--- src/rtl/rl_ram_bist_pkg.sv ---
// Shared types and helpers for the rl_ram_1r1w_bist March C- engine.
// RL_RAM_BIST_CHECKERBOARD_EN selects the checkerboard data background;
// without it the background is all zeros.
package rl_ram_bist_pkg;

    typedef enum logic [2:0] {
        ST_IDLE,
        ST_W0,
        ST_R0W1_UP,
        ST_R1W0_UP,
        ST_R0W1_DN,
        ST_R1W0_DN,
        ST_R0_DN,
        ST_DONE
    } bist_state_e;

    typedef enum logic {
        DIR_UP,
        DIR_DN
    } dir_e;

    typedef enum logic {
        PH_RD,
        PH_WR
    } phase_e;

    // Widest data word the background helper can produce.
    localparam int unsigned BG_MAX_W = 256;

`ifdef RL_RAM_BIST_CHECKERBOARD_EN
    localparam bit BG_CHECKER = 1'b1;
`else
    localparam bit BG_CHECKER = 1'b0;
`endif

    // Background "0" for a word: only the address parity matters, so the
    // caller passes addr[0]. Bits at or above width are zero.
    function automatic logic [BG_MAX_W-1:0] bg(input logic addr, input int unsigned width);
        logic [BG_MAX_W-1:0] pat;
        pat = '0;
        for (int unsigned i = 0; i < BG_MAX_W; i++) begin
            if (i < width) begin
                pat[i] = BG_CHECKER & (((i % 2) == 0) ^ addr);
            end
        end
        return pat;
    endfunction

    // Address direction of a March element.
    function automatic dir_e dir_of(input bist_state_e st);
        dir_e d;
        case (st)
            ST_R0W1_DN, ST_R1W0_DN, ST_R0_DN: d = DIR_DN;
            default:                          d = DIR_UP;
        endcase
        return d;
    endfunction

    // Element that follows st in the March C- order.
    function automatic bist_state_e elem_next(input bist_state_e st);
        bist_state_e n;
        case (st)
            ST_W0:      n = ST_R0W1_UP;
            ST_R0W1_UP: n = ST_R1W0_UP;
            ST_R1W0_UP: n = ST_R0W1_DN;
            ST_R0W1_DN: n = ST_R1W0_DN;
            ST_R1W0_DN: n = ST_R0_DN;
            ST_R0_DN:   n = ST_DONE;
            default:    n = ST_IDLE;
        endcase
        return n;
    endfunction

    // Elements whose read expects the complemented background.
    function automatic logic expects_one(input bist_state_e st);
        return (st == ST_R1W0_UP) || (st == ST_R1W0_DN);
    endfunction

endpackage

--- src/rtl/rl_ram_1r1w_bist_if.sv ---
// RAM-side port bundle between the BIST engine and a 1R1W RAM wrapper.
// Signal suffixes are from the BIST engine's point of view.
interface rl_ram_1r1w_bist_if #(
    parameter int unsigned ABITS = 10,
    parameter int unsigned DBITS = 32
);
    localparam int unsigned BEBITS = (DBITS + 7) / 8;

    logic [ABITS-1:0]  ram_waddr_o;
    logic [DBITS-1:0]  ram_din_o;
    logic              ram_we_o;
    logic [BEBITS-1:0] ram_be_o;
    logic [ABITS-1:0]  ram_raddr_o;
    logic              ram_re_o;
    logic [DBITS-1:0]  ram_dout_i;

    modport master (
        output ram_waddr_o,
        output ram_din_o,
        output ram_we_o,
        output ram_be_o,
        output ram_raddr_o,
        output ram_re_o,
        input  ram_dout_i
    );

    modport slave (
        input  ram_waddr_o,
        input  ram_din_o,
        input  ram_we_o,
        input  ram_be_o,
        input  ram_raddr_o,
        input  ram_re_o,
        output ram_dout_i
    );
endinterface

--- src/rtl/rl_ram_bist_agen.sv ---
// Up/down address counter with parallel load and terminal-count flag.
module rl_ram_bist_agen
    import rl_ram_bist_pkg::*;
#(
    parameter int unsigned ABITS = 10
) (
    input  logic             clk_i,
    input  logic             rst_i,
    input  logic             load_i,
    input  logic [ABITS-1:0] load_val_i,
    input  logic             step_i,
    input  dir_e             dir_i,
    output logic [ABITS-1:0] cnt_o,
    output logic             tc_o
);
    logic [ABITS-1:0] cnt_q;
    logic [ABITS-1:0] cnt_d;

    // Load has priority over stepping.
    always_comb begin
        cnt_d = cnt_q;
        if (load_i) begin
            cnt_d = load_val_i;
        end else if (step_i) begin
            if (dir_i == DIR_UP) begin
                cnt_d = cnt_q + 1'b1;
            end else begin
                cnt_d = cnt_q - 1'b1;
            end
        end
    end

    // Counter register.
    always_ff @(posedge clk_i) begin
        if (rst_i) begin
            cnt_q <= '0;
        end else begin
            cnt_q <= cnt_d;
        end
    end

    assign cnt_o = cnt_q;
    assign tc_o  = (dir_i == DIR_UP) ? (cnt_q == '1) : (cnt_q == '0);
endmodule

--- src/rtl/rl_ram_1r1w_bist.sv ---
// March C- self-test initiator for a 1R1W RAM wrapper.
// Define RL_RAM_BIST_CHECKERBOARD_EN for a checkerboard data background.
module rl_ram_1r1w_bist
    import rl_ram_bist_pkg::*;
#(
    parameter int unsigned ABITS = 10,
    parameter int unsigned DBITS = 32
) (
    input  logic                      clk_i,
    input  logic                      rst_i,
    input  logic                      start_i,
    output logic                      busy_o,
    output logic                      done_o,
    output logic                      pass_o,
    output logic [ABITS-1:0]          fail_addr_o,
    output logic [DBITS-1:0]          fail_data_o,
    rl_ram_1r1w_bist_if.master        ram
);
    localparam int unsigned BEBITS = (DBITS + 7) / 8;

    bist_state_e      state_q, state_d;
    phase_e           phase_q, phase_d;
    logic             pass_q, pass_d;
    logic [ABITS-1:0] fail_addr_q, fail_addr_d;
    logic [DBITS-1:0] fail_data_q, fail_data_d;
    logic [ABITS-1:0] waddr_q, waddr_d;
    logic [DBITS-1:0] din_q, din_d;
    logic [ABITS-1:0] raddr_q, raddr_d;

    logic             we;
    logic             re;
    logic [DBITS-1:0] wdata;
    logic             cmp_en;
    logic [DBITS-1:0] exp_w;
    logic [DBITS-1:0] syndrome;

    logic [BG_MAX_W-1:0] bg_full;
    logic [DBITS-1:0]    bg_w;
    logic                unused_bg_hi;

    logic             cnt_load;
    logic [ABITS-1:0] cnt_load_val;
    logic             cnt_step;
    logic [ABITS-1:0] cnt;
    logic             cnt_tc;
    bist_state_e      nxt_elem;

    rl_ram_bist_agen #(
        .ABITS(ABITS)
    ) u_agen (
        .clk_i      (clk_i),
        .rst_i      (rst_i),
        .load_i     (cnt_load),
        .load_val_i (cnt_load_val),
        .step_i     (cnt_step),
        .dir_i      (dir_of(state_q)),
        .cnt_o      (cnt),
        .tc_o       (cnt_tc)
    );

    assign bg_full      = bg(cnt[0], DBITS);
    assign bg_w         = bg_full[DBITS-1:0];
    assign unused_bg_hi = ^bg_full[BG_MAX_W-1:DBITS];
    assign nxt_elem     = elem_next(state_q);
    assign syndrome     = exp_w ^ ram.ram_dout_i;

    // March sequencing: per-state RAM commands, compare and element hand-off.
    always_comb begin
        state_d      = state_q;
        phase_d      = phase_q;
        pass_d       = pass_q;
        fail_addr_d  = fail_addr_q;
        fail_data_d  = fail_data_q;
        cnt_load     = 1'b0;
        cnt_load_val = '0;
        cnt_step     = 1'b0;
        we           = 1'b0;
        re           = 1'b0;
        wdata        = '0;
        cmp_en       = 1'b0;
        exp_w        = '0;

        case (state_q)
            ST_IDLE: begin
                if (start_i) begin
                    state_d      = ST_W0;
                    phase_d      = PH_RD;
                    pass_d       = 1'b1;
                    fail_addr_d  = '0;
                    fail_data_d  = '0;
                    cnt_load     = 1'b1;
                    cnt_load_val = '0;
                end
            end

            ST_W0: begin
                we    = 1'b1;
                wdata = bg_w;
                if (cnt_tc) begin
                    state_d      = nxt_elem;
                    cnt_load     = 1'b1;
                    cnt_load_val = '0;
                end else begin
                    cnt_step = 1'b1;
                end
            end

            ST_R0W1_UP, ST_R1W0_UP, ST_R0W1_DN, ST_R1W0_DN, ST_R0_DN: begin
                if (phase_q == PH_RD) begin
                    re      = 1'b1;
                    phase_d = PH_WR;
                end else begin
                    cmp_en  = 1'b1;
                    exp_w   = expects_one(state_q) ? ~bg_w : bg_w;
                    phase_d = PH_RD;
                    if (state_q != ST_R0_DN) begin
                        we    = 1'b1;
                        wdata = ~exp_w;
                    end
                    if (cnt_tc) begin
                        state_d  = nxt_elem;
                        cnt_load = 1'b1;
                        if (dir_of(nxt_elem) == DIR_UP) begin
                            cnt_load_val = '0;
                        end else begin
                            cnt_load_val = '1;
                        end
                    end else begin
                        cnt_step = 1'b1;
                    end
                end
            end

            ST_DONE: begin
                state_d = ST_IDLE;
            end

            default: begin
                state_d = ST_IDLE;
            end
        endcase

        // Only the first mismatch of a run is recorded; pass_q doubles as
        // the "nothing recorded yet" flag.
        if (cmp_en && pass_q && (syndrome != '0)) begin
            pass_d      = 1'b0;
            fail_addr_d = cnt;
            fail_data_d = syndrome;
        end
    end

    // RAM address/data outputs follow the counter while in use, else hold.
    always_comb begin
        waddr_d = we ? cnt : waddr_q;
        din_d   = we ? wdata : din_q;
        raddr_d = re ? cnt : raddr_q;
    end

    // State, result and held-output registers.
    always_ff @(posedge clk_i) begin
        if (rst_i) begin
            state_q     <= ST_IDLE;
            phase_q     <= PH_RD;
            pass_q      <= 1'b0;
            fail_addr_q <= '0;
            fail_data_q <= '0;
            waddr_q     <= '0;
            din_q       <= '0;
            raddr_q     <= '0;
        end else begin
            state_q     <= state_d;
            phase_q     <= phase_d;
            pass_q      <= pass_d;
            fail_addr_q <= fail_addr_d;
            fail_data_q <= fail_data_d;
            waddr_q     <= waddr_d;
            din_q       <= din_d;
            raddr_q     <= raddr_d;
        end
    end

    assign busy_o      = (state_q != ST_IDLE) && (state_q != ST_DONE);
    assign done_o      = (state_q == ST_DONE);
    assign pass_o      = pass_q;
    assign fail_addr_o = fail_addr_q;
    assign fail_data_o = fail_data_q;

    assign ram.ram_waddr_o = waddr_d;
    assign ram.ram_din_o   = din_d;
    assign ram.ram_we_o    = we;
    assign ram.ram_be_o    = {BEBITS{we}};
    assign ram.ram_raddr_o = raddr_d;
    assign ram.ram_re_o    = re;
endmodule

--- src/flat_wrapper.sv ---
// flat-port wrapper written by rule: the top's interface ports become plain ports
module rl_ram_1r1w_bist_flat import rl_ram_bist_pkg::*;
#(
    parameter int unsigned ABITS = 10,
    parameter int unsigned DBITS = 32
)
  (clk_i, rst_i, start_i, busy_o, done_o, pass_o, fail_addr_o, fail_data_o, ram_ram_waddr_o, ram_ram_din_o, ram_ram_we_o, ram_ram_be_o, ram_ram_raddr_o, ram_ram_re_o, ram_ram_dout_i);
  rl_ram_1r1w_bist_if #(.ABITS(ABITS), .DBITS(DBITS)) ram_i ();
  input  logic clk_i;
  input  logic rst_i;
  input  logic start_i;
  output logic busy_o;
  output logic done_o;
  output logic pass_o;
  output logic [ABITS-1:0] fail_addr_o;
  output logic [DBITS-1:0] fail_data_o;
  output wire logic [$bits(ram_i.ram_waddr_o)-1:0] ram_ram_waddr_o;
  output wire logic [$bits(ram_i.ram_din_o)-1:0] ram_ram_din_o;
  output wire logic [$bits(ram_i.ram_we_o)-1:0] ram_ram_we_o;
  output wire logic [$bits(ram_i.ram_be_o)-1:0] ram_ram_be_o;
  output wire logic [$bits(ram_i.ram_raddr_o)-1:0] ram_ram_raddr_o;
  output wire logic [$bits(ram_i.ram_re_o)-1:0] ram_ram_re_o;
  input wire logic [$bits(ram_i.ram_dout_i)-1:0] ram_ram_dout_i;
  assign ram_ram_waddr_o = ram_i.ram_waddr_o;
  assign ram_ram_din_o = ram_i.ram_din_o;
  assign ram_ram_we_o = ram_i.ram_we_o;
  assign ram_ram_be_o = ram_i.ram_be_o;
  assign ram_ram_raddr_o = ram_i.ram_raddr_o;
  assign ram_ram_re_o = ram_i.ram_re_o;
  assign ram_i.ram_dout_i = ram_ram_dout_i;
  rl_ram_1r1w_bist #(.ABITS(ABITS), .DBITS(DBITS)) u_core (.clk_i(clk_i), .rst_i(rst_i), .start_i(start_i), .busy_o(busy_o), .done_o(done_o), .pass_o(pass_o), .fail_addr_o(fail_addr_o), .fail_data_o(fail_data_o), .ram(ram_i));
endmodule
--- config.mk ---
export PLATFORM = asap7
export DESIGN_NAME = rl_ram_1r1w_bist_flat
export DESIGN_NICKNAME = d
export VERILOG_FILES = /design/src/rtl/rl_ram_bist_pkg.sv /design/src/rtl/rl_ram_1r1w_bist_if.sv /design/src/rtl/rl_ram_bist_agen.sv /design/src/rtl/rl_ram_1r1w_bist.sv /design/src/flat_wrapper.sv
export SDC_FILE = /design/constraint.sdc
export NUM_CORES = 1
export LEC_CHECK = 0
export BUFFER_PORTS_ARGS = -buffer_cell BUFx2_ASAP7_75t_R
export CORE_UTILIZATION = 60
export CORNER = WC
export CTS_CLUSTER_SIZE = 25
export DETAILED_ROUTE_END_ITERATION = 7
export GPL_TIMING_DRIVEN = 0
export PLACE_DENSITY = 0.87
export SETUP_SLACK_MARGIN = 10.0
export SYNTH_ARGS = -nofsm -noshare
export SYNTH_HDL_FRONTEND = slang
export SYNTH_SLANG_ARGS = --single-unit
--- constraint.sdc ---
# times in ps, capacitances in fF
create_clock -name clk_i -period 1039 [get_ports clk_i]
set_clock_uncertainty 20 [all_clocks]
set_input_delay 103.9 -clock clk_i [delete_from_list [all_inputs] [get_ports clk_i]]
set_output_delay 103.9 -clock clk_i [all_outputs]
set_load 2 [all_outputs]
Yosys cells after proc, flatten, opt, wreduce, memory -nomap -nowiden
Cells that the tools add are included.
{"block": "classes", "n_addsub": 2, "multipliers": 0, "n_div": 0, "n_lt_le_gt_ge": 0, "eq_ne": 15, "shifts": 0, "n_mux": 49, "n_bitwise": 2, "n_reduce_logical": 20}
{"operator": "$mux 32", "count": 10}
{"operator": "$mux 10", "count": 12}
{"operator": "$not 32->32", "count": 1}
{"operator": "$reduce_bool 32->1", "count": 1}
{"operator": "$xor 32x32->32", "count": 1}
{"operator": "$eq 3x3->1 const B", "count": 7}
{"operator": "$mux 1", "count": 18}
{"operator": "$pmux 3 s6", "count": 1}
{"operator": "$pmux 3 s4", "count": 1}
{"operator": "$add 10x1->10 const B", "count": 1}
{"operator": "$eq 10x10->1 const B", "count": 1}
{"operator": "$logic_not 10->1", "count": 1}
{"operator": "$sub 10x1->10 const B", "count": 1}
{"operator": "$mux 3", "count": 3}
{"operator": "$reduce_and 2->1", "count": 4}
{"operator": "$reduce_bool 2->1", "count": 4}
{"operator": "$eq 3x2->1 const B", "count": 2}
{"operator": "$ne 3x3->1 const B", "count": 2}
{"operator": "$pmux 1 s2", "count": 3}
{"operator": "$reduce_or 3->1", "count": 2}
{"operator": "$reduce_or 5->1", "count": 1}
{"operator": "$eq 3x1->1 const B", "count": 1}
{"operator": "$logic_and 1x1->1", "count": 3}
{"operator": "$logic_not 3->1", "count": 1}
{"operator": "6 further kinds", "count": 6}
{"block": "word_totals", "regBits": 109, "latchBits": 0, "ram_bits": 0, "romBits": 0, "input_bits": 35, "output_inout_bits": 103, "elab_cells": 97, "n_memories": 0}

Logic depth before layout (Yosys ltp)
Gate-level depths: netlist of the first run.
{"block": "depth", "depth_word": 13, "depth_mapped": 11, "mapped_depth_nobuf": 10}

Modules after synthesis
A second synthesis of the first run with hierarchy kept.
{"block": "unflattened", "cells_unflattened": 666, "area_unflattened_um2": 85.045}
{"mod": "rl_ram_1r1w_bist", "n_inst": 1, "cells_per_inst": 545, "area_per_inst_um2": 71.340, "seq_area_each_um2": 28.868}
{"mod": "rl_ram_bist_agen", "n_inst": 1, "cells_per_inst": 121, "area_per_inst_um2": 13.705, "seq_area_each_um2": 2.916}

Least setup slack after synthesis of the first run
Ideal clock, no wire load.
{"block": "synth_path", "kind": "reg2reg", "start": "register u_core.state_q[0]", "end": "register u_core.u_agen.cnt_q[8] (netlist: u_core.u_agen.cnt_o[8])", "setup_ps": 28.1, "arrival_time_ps": 549.8, "required_ps": 990.9, "slack_ps": 441.1, "path_stages_with_launch": 12, "n_path_buf": 1, "synth_period_minus_slack_ps": 597.9, "cell_sequence": "DFFHQNx1 > BUFx3 > OR2x2 > NAND2x1 > INVx2 > FAx1 > NOR3x1 > OA211x2 > AO21x1 > XNOR2x2 > AO221x1 > AND2x2"}
{"block": "synth_between", "elab_chain_len": 13, "elab_cells_between_ends": 34, "cone_classes": "9 x eq/ne; 20 x mux; 5 x reduce/logical"}
{"item": "start: declaration", "line": "rl_ram_1r1w_bist.sv:21", "source": "bist_state_e state_q, state_d;"}
{"item": "start signal: assignment", "line": "rl_ram_1r1w_bist.sv:171", "source": "state_q <= state_d;"}
{"item": "$eq 3x3->1 (tied with other cells)", "line": "rl_ram_bist_pkg.sv:52, rl_ram_bist_pkg.sv:62, rl_ram_1r1w_bist.sv:83"}
{"item": "$pmux 3 s6", "line": "rl_ram_bist_pkg.sv:62", "source": "case (st)"}
{"item": "$eq 3x3->1", "line": "rl_ram_bist_pkg.sv:52", "source": "case (st)"}
{"item": "$reduce_or 3->1", "line": "rl_ram_bist_pkg.sv:52"}
{"item": "$mux 1", "line": "rl_ram_bist_pkg.sv:52"}
{"item": "$mux 1", "line": "rl_ram_1r1w_bist.sv:120", "source": "if (cnt_tc) begin"}
{"item": "$mux 1", "line": "rl_ram_1r1w_bist.sv:109", "source": "if (phase_q == PH_RD) begin"}
{"item": "$mux 1", "line": "rl_ram_1r1w_bist.sv:83", "source": "case (state_q)"}
{"item": "$mux 10", "line": "rl_ram_1r1w_bist.sv:123", "source": "if (dir_of(nxt_elem) == DIR_UP) begin"}
{"item": "$mux 10", "line": "rl_ram_1r1w_bist.sv:120"}
{"item": "$mux 10", "line": "rl_ram_1r1w_bist.sv:109"}
{"item": "$mux 10"}
{"item": "$mux 10", "line": "rl_ram_bist_agen.sv:22", "source": "if (load_i) begin"}
{"item": "end signal: assignment", "line": "rl_ram_bist_agen.sv:38", "source": "cnt_q <= cnt_d;"}
{"item": "end: declaration", "line": "rl_ram_bist_agen.sv:16", "source": "logic [ABITS-1:0] cnt_q;"}
Several ways; a longest one is shown, not always the timed one. The select of a mux whose other input is x is not followed.
A chain may end at the register's enable or synchronous reset.

Final worst setup path of the first run
{"block": "layout_path", "start": "register u_core.phase_q", "end": "output ram_ram_waddr_o[8]"}
{"block": "layout_between", "elab_chain_len": 3}
{"item": "start: declaration", "line": "rl_ram_1r1w_bist.sv:22", "source": "phase_e phase_q, phase_d;"}
{"item": "start signal: assignment", "line": "rl_ram_1r1w_bist.sv:172", "source": "phase_q <= phase_d;"}
{"item": "$mux 1", "line": "rl_ram_1r1w_bist.sv:109"}
{"item": "$pmux 1 s2", "line": "rl_ram_1r1w_bist.sv:83"}
{"item": "$mux 10", "line": "rl_ram_1r1w_bist.sv:154", "source": "waddr_d = we ? cnt : waddr_q;"}
{"item": "end: declaration", "line": "flat_wrapper.sv:17", "source": "output wire logic [$bits(ram_i.ram_waddr_o)-1:0] ram_ram_waddr_o;"}
No other way between the ends.

==> reports/results.ini, run 1 <==
[run_status]
status = finished clean

[floorplanning]
io_pins = 138
rows = 43
die_w_um = 13.9
dieHeight_um = 13.9
coreArea_um2 = 138
initial_utilization_pct = 61.9
die_area_um2 = 194

[clock_tree]
cts_resized = 0
clockBufferDepth = 2
htree_num_levels = 3
clock_sinks = 109
cts_tree = done
ctsHoldBuffers = 0
postCtsSetupRepairBufs = 0
clock_latency_ps = 100
ctsRootBufferMaster = BUFx4
cts_made_buffers = 9
path_clk_slew_ps = 49

[detailed_routing]
drt_iter0_drc = 99
vias = 6193
drtAntennaViolNets = 0
drc = 0
vias_per_cell = 6.90
dr.pass1.iters = 4
drt-total-wl_um = 1680
wl_per_cell_um = 1.87

[placement]
place_hpwl_um = 1340
place_area_um2 = 97.9
gp_congestion = 0.579
dp.cells = 881
portBuffers = 137
place_ws_ps = 391

[timing]
maxSlewViolCount = 0
slew_headroom_pct = 49.3
post-route-min-period_ps = 690
worst_pin_slew_ps = 162
fin_ws_ps = 349
rsz0062_at_grt = false
setup_violations = 0
max_freq_mhz = 1450
hold_viol_final = 0
tns_ps = 0
fin_crit_sh_pct = 66.4

[grt]
grt_max_degree = 20
grt_pass1_vias = 5901
gr-total-overflow = 0
grt_pass1_wl_um = 2710
track_usage_pct = 10.7

[logic_synthesis]
synth.distinct_cells = 36
netlist_area_um2 = 85.4
avgSynthCellArea_um2 = 0.130
netlist_instances = 658
seq_area_frac_synth_pct = 37.2
yosys_warnings = 1
syn-num-nets = 694
ys_ff_latch = 109

[worst_setup_path]
r2r-start = u_core.state_q[0]
crit_chain = BUFx2, INVx2, OR2x2, AND3x1, AOI21x1, INVx1, BUFx2, AND2x2, AOI21x1, BUFx2
cp.arrival_ps = 566
reg2reg_slack_ps = 376
ff2ff_path_depth = 11
cp_max_fo = 10
reg2reg_to = u_core.u_agen.cnt_o[8]
worstPathRequired_ps = 915
crit_top_cell = BUFx2
worstSetupPathType = register to output pin
crit_path_start_kind = register
cp_slowest_cell = DFFHQNx1
crit_path_max_incr_delay_ps = 83
cp-end-kind = output pin

[finish]
antenna_cells = 0
layout-area-overhead-vs-synth_pct = 18.3
n_fill_cell = 684
seqCellArea_um2 = 31.8
finish.utilization_pct = 73.2
drive_above_1_share_pct = 46.0
multiInputGateArea_um2 = 46.0
layout.cells.non_filler = 897
layout_commonest_cell = BUFx2
layout_common_cells = 191 x BUFx2, 109 x DFFHQNx1, 75 x AND2x2
final_area_um2 = 101
fin_nets = 842

[worst_hold_path]
worstHoldStart = ram_ram_dout_i[4]
hold_depth = 4
hold_path.class = input pin to register
hold-path-endpoint = u_core.fail_data_o[4]

[pwr]
power_per_cell_area_nw_per_um2 = 3750
power_frac_seq_pct = 33.6
p_int_w = 0.000240
p_leak_nw = 1470
p_switching_w = 0.000138
switching_share_pct = 36.3
clkPwrFrac_pct = 18.9
p_comb_share_pct = 47.5
ir_drop_mv = 1.40

[flow_run]
maxCapViolCount = 0

[synth_stat cells (all sizes together)]
cell type	count	area, um2
AOI21	18	2.10
XOR2	1	0.160
OA31	1	0.219
AO221	6	0.875
AND3	6	0.525
AOI221	1	0.204
OR3	47	4.11
OA211	6	0.700
AO32	2	0.233
OR2	3	0.262
AOI211	6	1.05
NAND2	59	5.63
AND5	5	0.583
AO22	1	0.131
NAND3	2	0.321
OA21	17	1.74
AND4	14	1.43
OA22	1	0.146
DFFHQN	109	31.8
BUF	62	4.93
XNOR2	43	6.90
NOR3	3	0.481
OR4	53	5.41
NOR2	8	0.700
INV	61	2.70
AOI22	1	0.146
AO21	11	0.962
FA	1	0.204
AO31	1	0.233
OAI21	33	3.85
AND2	75	6.56
OAI22	1	0.146
[flip-flops by register name, indices dropped and copies added (netlist names)]
name / cells
u_core.din_q: 32
u_core.fail_addr_o: 10
u_core.raddr_q: 10
u_core.pass_o: 1
u_core.phase_q: 1
u_core.waddr_q: 10
u_core.fail_data_o: 32
u_core.state_q: 3
u_core.u_agen.cnt_o: 10
[per-layer routing]
metal	wire length (um)	vias to the layer above	GRT usage [%]
M1	-	2498	-
M2	603	3218	22.8
M3	805	393	21.2
M4	200	84	4.33
M5	72	0	3.94
M6	0	0	0
M7	0	-	0
[per-stage QoR]
stage / hold WS [ps] / total power, W
after global routing: 42.2 / 0.000392
after detailed placement: 71.1 / 0.000312
after CTS: 43.2 / 0.000380
after floorplan: 69.2 / 0.000268
after global placement: 70.6 / 0.000310
final: 46.3 / 0.000379
[power groups by stage]
stage	combinational, W	sequential [W]	clock (W)
floorplan	0.000136	0.000131	0
global placement	0.000178	0.000132	0
detailed placement	0.000180	0.000132	0
CTS	0.000181	0.000127	0.0000722
global route	0.000189	0.000128	0.0000748
finish	0.000180	0.000127	0.0000716
[layout make-up]
cell class / instances / area share (%)
plain buffers: 62 / 4.88
multi-input cells: 426 / 45.5
clock inverters: 4 / 0.866
repair buffers: 137 / 9.89
well taps: 86 / 2.48
inverters: 61 / 2.67
flip-flops and latches: 109 / 31.5
clock buffers: 12 / 2.21
[cell families after synthesis]
kind of cell | Yosys count | share of synthesized area, %
AND/OR/NAND/NOR | 275 | 30.5
buffers and inverters | 123 | 8.93
flip-flops | 109 | 37.2
AO/OA/AOI/OAI | 106 | 14.9
XOR/XNOR | 44 | 8.26
adder cells (fa/ha/maj) | 1 | 0.239
[worst max path at each step]
stage / end / slack [ps] / start
after floorplan: u_core.u_agen.cnt_o[8] / 441 / u_core.state_q[0]
after global placement: u_core.u_agen.cnt_o[8] / 402 / u_core.state_q[0]
after detailed placement: u_core.u_agen.cnt_o[8] / 391 / u_core.state_q[0]
after CTS: ram_ram_waddr_o[8] / 342 / u_core.phase_q
after global routing: ram_ram_waddr_o[4] / 320 / u_core.phase_q
final: ram_ram_waddr_o[8] / 349 / u_core.phase_q
[worst max-delay path: cells and delay by family, from the launching register on]
family / cells / cell delay [ps]
AOI/OAI and AO/OA: 2 / 36
DFF: 1 / 83
and+or+nand+nor: 3 / 120
buffers and inverters: 5 / 224
(Power assumes the default switching activity.)
==> run 2: changes to the inputs <==
- CORE_UTILIZATION: 60 -> 51
- PLACE_DENSITY: 0.87 -> 0.79
- clock period: 1039 -> 610 ps (I/O delays scaled with it)
==> reports/results.ini, run 2 (synthesis gave the netlist of run 1 again) <==
[placement]
place_ws_ps = -35.7  ; -427 ps
dp.cells = 889  ; +0.91%
portBuffers = 137  ; unchanged
place_hpwl_um = 1400  ; +4.5%
place_area_um2 = 98.1  ; +0.24%
gp_congestion = 0.581  ; +0.33%

[grt]
grt_pass1_vias = 5956  ; +0.93%
grt_pass1_wl_um = 2820  ; +4.1%
gr-total-overflow = 0  ; unchanged
track_usage_pct = 9.63  ; -1.0 points
grt_max_degree = 20  ; unchanged

[clock_tree]
htree_num_levels = 3  ; unchanged
clockBufferDepth = 2  ; unchanged
clock_sinks = 109  ; unchanged
ctsRootBufferMaster = BUFx4
path_clk_slew_ps = 50  ; about the same
cts_made_buffers = 9  ; unchanged
cts_tree = done
clock_latency_ps = 99  ; about the same

[finish]
finish.utilization_pct = 63.7  ; -9.5 points
fin_nets = 878  ; +4.3%
layout-area-overhead-vs-synth_pct = 22.2
layout_commonest_cell = BUFx2
drive_above_1_share_pct = 48.5  ; +2.5 points
layout_common_cells = 211 x BUFx2, 109 x DFFHQNx1, 75 x AND2x2
final_area_um2 = 104  ; +3.3%
antenna_cells = 0  ; unchanged
layout.cells.non_filler = 941  ; +4.9%

[floorplanning]
initial_utilization_pct = 52.2  ; -9.8 points
dieHeight_um = 14.9  ; +7.3%
coreArea_um2 = 164  ; +19%
rows = 47  ; +9.3%
die_area_um2 = 223  ; +15%
io_pins = 138  ; unchanged
die_w_um = 14.9  ; +7.3%

[timing]
slew_headroom_pct = 47.6  ; -1.7 points
worst_pin_slew_ps = 168  ; +5.39 ps
maxSlewViolCount = 0  ; unchanged
setup_violations = 0  ; unchanged
max_freq_mhz = 1680
fin_crit_sh_pct = 97.6
rsz0062_at_grt = true
post-route-min-period_ps = 595
fin_ws_ps = 14.8  ; -334 ps
hold_viol_final = 0  ; unchanged

[worst_setup_path]
worstSetupPathType = register to register
crit_path_start_kind = register
cp_max_fo = 4  ; -6
crit_chain = BUFx6f, OR2x2, NAND2x2, INVx2, FAx1, BUFx3, AND4x1, OR3x1, AO22x1, XNOR2x2, AO221x1, AND2x2
cp_slowest_cell = DFFHQNx1
crit_path_max_incr_delay_ps = 90  ; +7 ps
worstPathRequired_ps = 688  ; -228 ps
cp-end-kind = register
cp.arrival_ps = 673  ; +106 ps

[pwr]
power_per_cell_area_nw_per_um2 = 6350  ; +69%
total_power_w = 0.000663  ; +75%
p_leak_nw = 1540  ; +4.6%
ir_drop_mv = 2.03  ; +45%

[detailed_routing]
drt_iter0_drc = 127  ; +28%
drt-total-wl_um = 1810  ; +7.6%
dr.pass1.iters = 4  ; unchanged
vias_per_cell = 6.73  ; -2.6%
wl_per_cell_um = 1.92  ; +2.6%
drc = 0  ; unchanged
drtAntennaViolNets = 0  ; unchanged
vias = 6329  ; +2.2%

[run_status]
status = finished clean

[worst_hold_path]
hold_path.class = input pin to register

[flow_run]
maxCapViolCount = 0  ; unchanged

[run 2: changes by cell type in the layout (fill, tap and decap cells not counted), sizes merged]
cell,previous run,this run
BUF,211,247
[run 2: layout make-up]
cell class	instances	area [um2]
fill	855	59.4
multi-input combinational	426	46.1
sequential	109	31.8
timing repair buffer	173	12.7
buffer	62	5.48
tap	94	2.74
inverter	61	2.71
clock buffer	12	2.00
clock inverter	4	0.889
[run 2: power by group]
| part | leakage, nW | internal [W] | switching, W |
|---|---|---|---|
| clock | 47.0 | 0.0000563 | 0.0000589 |
| combinational | 1220 | 0.000156 | 0.000173 |
| sequential | 277 | 0.000207 | 0.00000992 |
| total | 1540 | 0.000419 | 0.000242 |
[run 2: routing by layer]
metal	GRT usage [%]	routed length (um)	vias up
M7	0	0	-
M6	0	0	0
M5	2.70	63	0
M4	3.91	211	69
M3	19.5	878	382
M2	20.6	656	3309
M1	-	-	2569
[run 2: worst max-delay path, delay by kind of cell, from the launching register on]
kind,cells,cell delay [ps]
AOI/OAI and AO/OA,2,80
xor gates and xnor gates,1,55
adders and majority gates,1,62
buffers and inverters,3,106
DFF,1,90
and+or+nand+nor,5,178
[run 2: path summary, 6_finish.rpt]
path	slack, ps	startpoint	endpoint	cells past startpoint
setup / recovery	15	u_core.state_q[0]	u_core.u_agen.cnt_o[6]	12
hold / removal	5	ram_ram_dout_i[18]	u_core.fail_data_o[18]	4
setup reg to reg	15	u_core.state_q[0]	u_core.u_agen.cnt_o[6]	12
hold reg to reg	71	u_core.fail_data_o[8]	u_core.fail_data_o[8]	2
[run 2: what timing repair did]
item / in CTS / in global routing
endpoints found under the hold margin: 0 / 14
endpoints found under the setup margin: 57 / 56
hold buffers: 0 / 14
resized for setup: 16 / 12
pin swaps: 2 / 3
setup buffers: 4 / 15
gates cloned: 0 / 3
[run 2: per-stage QoR]
step	TNS, ps	hold WS [ps]
2_1_floorplan	0	69.2
3_3_place_gp	-27.3	70.7
3_5_place_dp	-35.7	71.0
4_1_cts	0	0.337
5_1_grt	0	0.101
6_report	0	5.36
==> run 3: changes to the inputs <==
- CORE_UTILIZATION: 51 -> 55
- PLACE_DENSITY: 0.79 -> 0.81
- clock period: 610 -> 560 ps (I/O delays scaled with it)
==> reports/results.ini, run 3 (synthesis gave the netlist of run 1 again) <==
[run_status]
status = finished with violations
failed_checks = negative setup slack

[clock_tree]
ctsRootBufferMaster = BUFx4
clockBufferDepth = 2  ; unchanged
cts_made_buffers = 9  ; unchanged
htree_num_levels = 3  ; unchanged
clock_latency_ps = 99  ; about the same
clock_sinks = 109  ; unchanged
cts_tree = done
path_clk_slew_ps = 47  ; -3 ps

[grt]
grt_max_degree = 18  ; -10%
grt_pass1_vias = 5963  ; +0.12%
gr-total-overflow = 0  ; unchanged
track_usage_pct = 10.2  ; +0.57 points
grt_pass1_wl_um = 2790  ; -1.2%

[worst_hold_path]
hold_path.class = input pin to register
hold_depth = 4  ; unchanged

[worst_setup_path]
crit_chain = BUFx3, OR2x6, NAND2x2, INVx4, FAx1, BUFx3, AND4x1, OR3x1, AO22x2, XNOR2x2, AO221x1, AND2x2
worstPathRequired_ps = 638  ; -49 ps
cp_max_fo = 4  ; unchanged
cp-end-kind = register
cp_slowest_cell = DFFHQNx1
cp.arrival_ps = 653  ; -20 ps
crit_path_start_kind = register
path_buf_inv = 3  ; unchanged
worstSetupPathType = register to register
timing.critical_path.depth = 12  ; unchanged
path_delay_family = simple AND/OR/NAND/NOR gates
crit_top_cell = BUFx3
ff2ff_path_depth = 12  ; unchanged
crit_path_max_incr_delay_ps = 94  ; +4 ps

[timing]
hold_viol_final = 0  ; unchanged
maxSlewViolCount = 0  ; unchanged
slew_headroom_pct = 64.1  ; +16 points
max_freq_mhz = 1740  ; +3.6%
tns_ps = -23.5  ; -23.5 ps
rsz0062_at_grt = true
fin_crit_sh_pct = 103  ; +5.1 points
whs_ps = 7.43  ; +2.07 ps
worst_pin_slew_ps = 115  ; -52.6 ps
fin_ws_ps = -14.8  ; -29.6 ps
post-route-min-period_ps = 575  ; -20.4 ps
setup_violations = 5  ; +5

[detailed_routing]
drc = 0  ; unchanged
drt_iter0_drc = 127  ; unchanged
vias_per_cell = 6.79  ; +0.92%
drtAntennaViolNets = 0  ; unchanged
wl_per_cell_um = 1.92  ; -0.38%
drt-total-wl_um = 1850  ; +2.2%
vias = 6550  ; +3.5%
dr.pass1.iters = 4  ; unchanged

[floorplanning]
die_w_um = 14.5  ; -3.2%
rows = 45  ; -4.3%
coreArea_um2 = 151  ; -7.9%
die_area_um2 = 209  ; -6.3%
io_pins = 138  ; unchanged
initial_utilization_pct = 56.6  ; +4.4 points
dieHeight_um = 14.5  ; -3.2%

[pwr]
power_per_cell_area_nw_per_um2 = 7010  ; +10%
ir_drop_mv = 2.18  ; +7.5%
total_power_w = 0.000766  ; +16%
p_leak_nw = 1740  ; +13%

[finish]
layout_common_cells = 173 x BUFx2, 109 x DFFHQNx1, 69 x AND2x2
layout_commonest_cell = BUFx2
n_fill_cell = 736  ; -14%
finish.utilization_pct = 72.5  ; +8.8 points
layout-area-overhead-vs-synth_pct = 28.0
final_area_um2 = 109  ; +4.8%
fin_nets = 906  ; +3.2%
antenna_cells = 0  ; unchanged
drive_above_1_share_pct = 51.7  ; +3.1 points

[placement]
place_hpwl_um = 1360  ; -2.6%
gp_congestion = 0.570  ; -1.8%
place_area_um2 = 98.2  ; about the same
portBuffers = 137  ; unchanged

[flow_run]
maxCapViolCount = 0  ; unchanged

## run 3: worst paths after layout
check / start / endpoint / slack, ps
hold / removal: ram_ram_dout_i[1] / u_core.fail_data_o[1] / 7
setup reg to reg: u_core.state_q[1] / u_core.u_agen.cnt_o[6] / -15
hold reg to reg: u_core.fail_data_o[20] / u_core.fail_data_o[20] / 70
setup / recovery: u_core.state_q[1] / u_core.u_agen.cnt_o[6] / -15
## run 3: worst register-to-register path, stage by stage (launching register included)
cell      delay [ps]
DFFHQNx1          94
BUFx3             38
OR2x6             42
NAND2x2           24
INVx4             17
FAx1              60
BUFx3             50
AND4x1            45
OR3x1             26
AO22x2            35
XNOR2x2           53
AO221x1           43
AND2x2            31
## run 3: per-layer routing
metal,global-route usage (%),wire length [um],vias to the layer above
M2,22.1,658,3436
M3,20.5,918,413
M7,0,0,-
M4,4.32,213,75
M1,-,-,2626
M5,2.81,58,0
M6,0,0,0
## run 3: where the power goes
part	switching, W	total (W)	internal, W
Clock	0.0000592	0.000105	0.0000458
Sequential	0.0000134	0.000239	0.000225
Combinational	0.000203	0.000422	0.000218
Total	0.000275	0.000766	0.000489
## run 3: metrics by stage
stage                     setup WS (ps)  std cells
after floorplan                   -11.5        658
after global placement            -41.7        885
after detailed placement          -47.9        885
after CTS                         -10.6        928
after global routing              -25.0        965
final                             -14.8        965
## run 3: area by class of cell
cell class,count,area (um2),area share [%]
plain buffers,62,6.07,5.55
repair buffers,201,17.0,15.5
multi-input cells,426,47.2,43.1
inverters,61,2.78,2.55
well taps,90,2.62,2.40
flip-flops and latches,109,31.8,29.1
clock inverters,3,0.292,0.267
clock buffers,13,1.66,1.52
## run 3: timing repair
item | in CTS | in global routing
hold buffers | 9 | 21
setup buffers | 15 | 14
setup endpoints to repair | 60 | 103
hold endpoints to repair | 9 | 21
gates resized for setup | 84 | 59
gates cloned | 3 | 2
pin swaps | 9 | 16
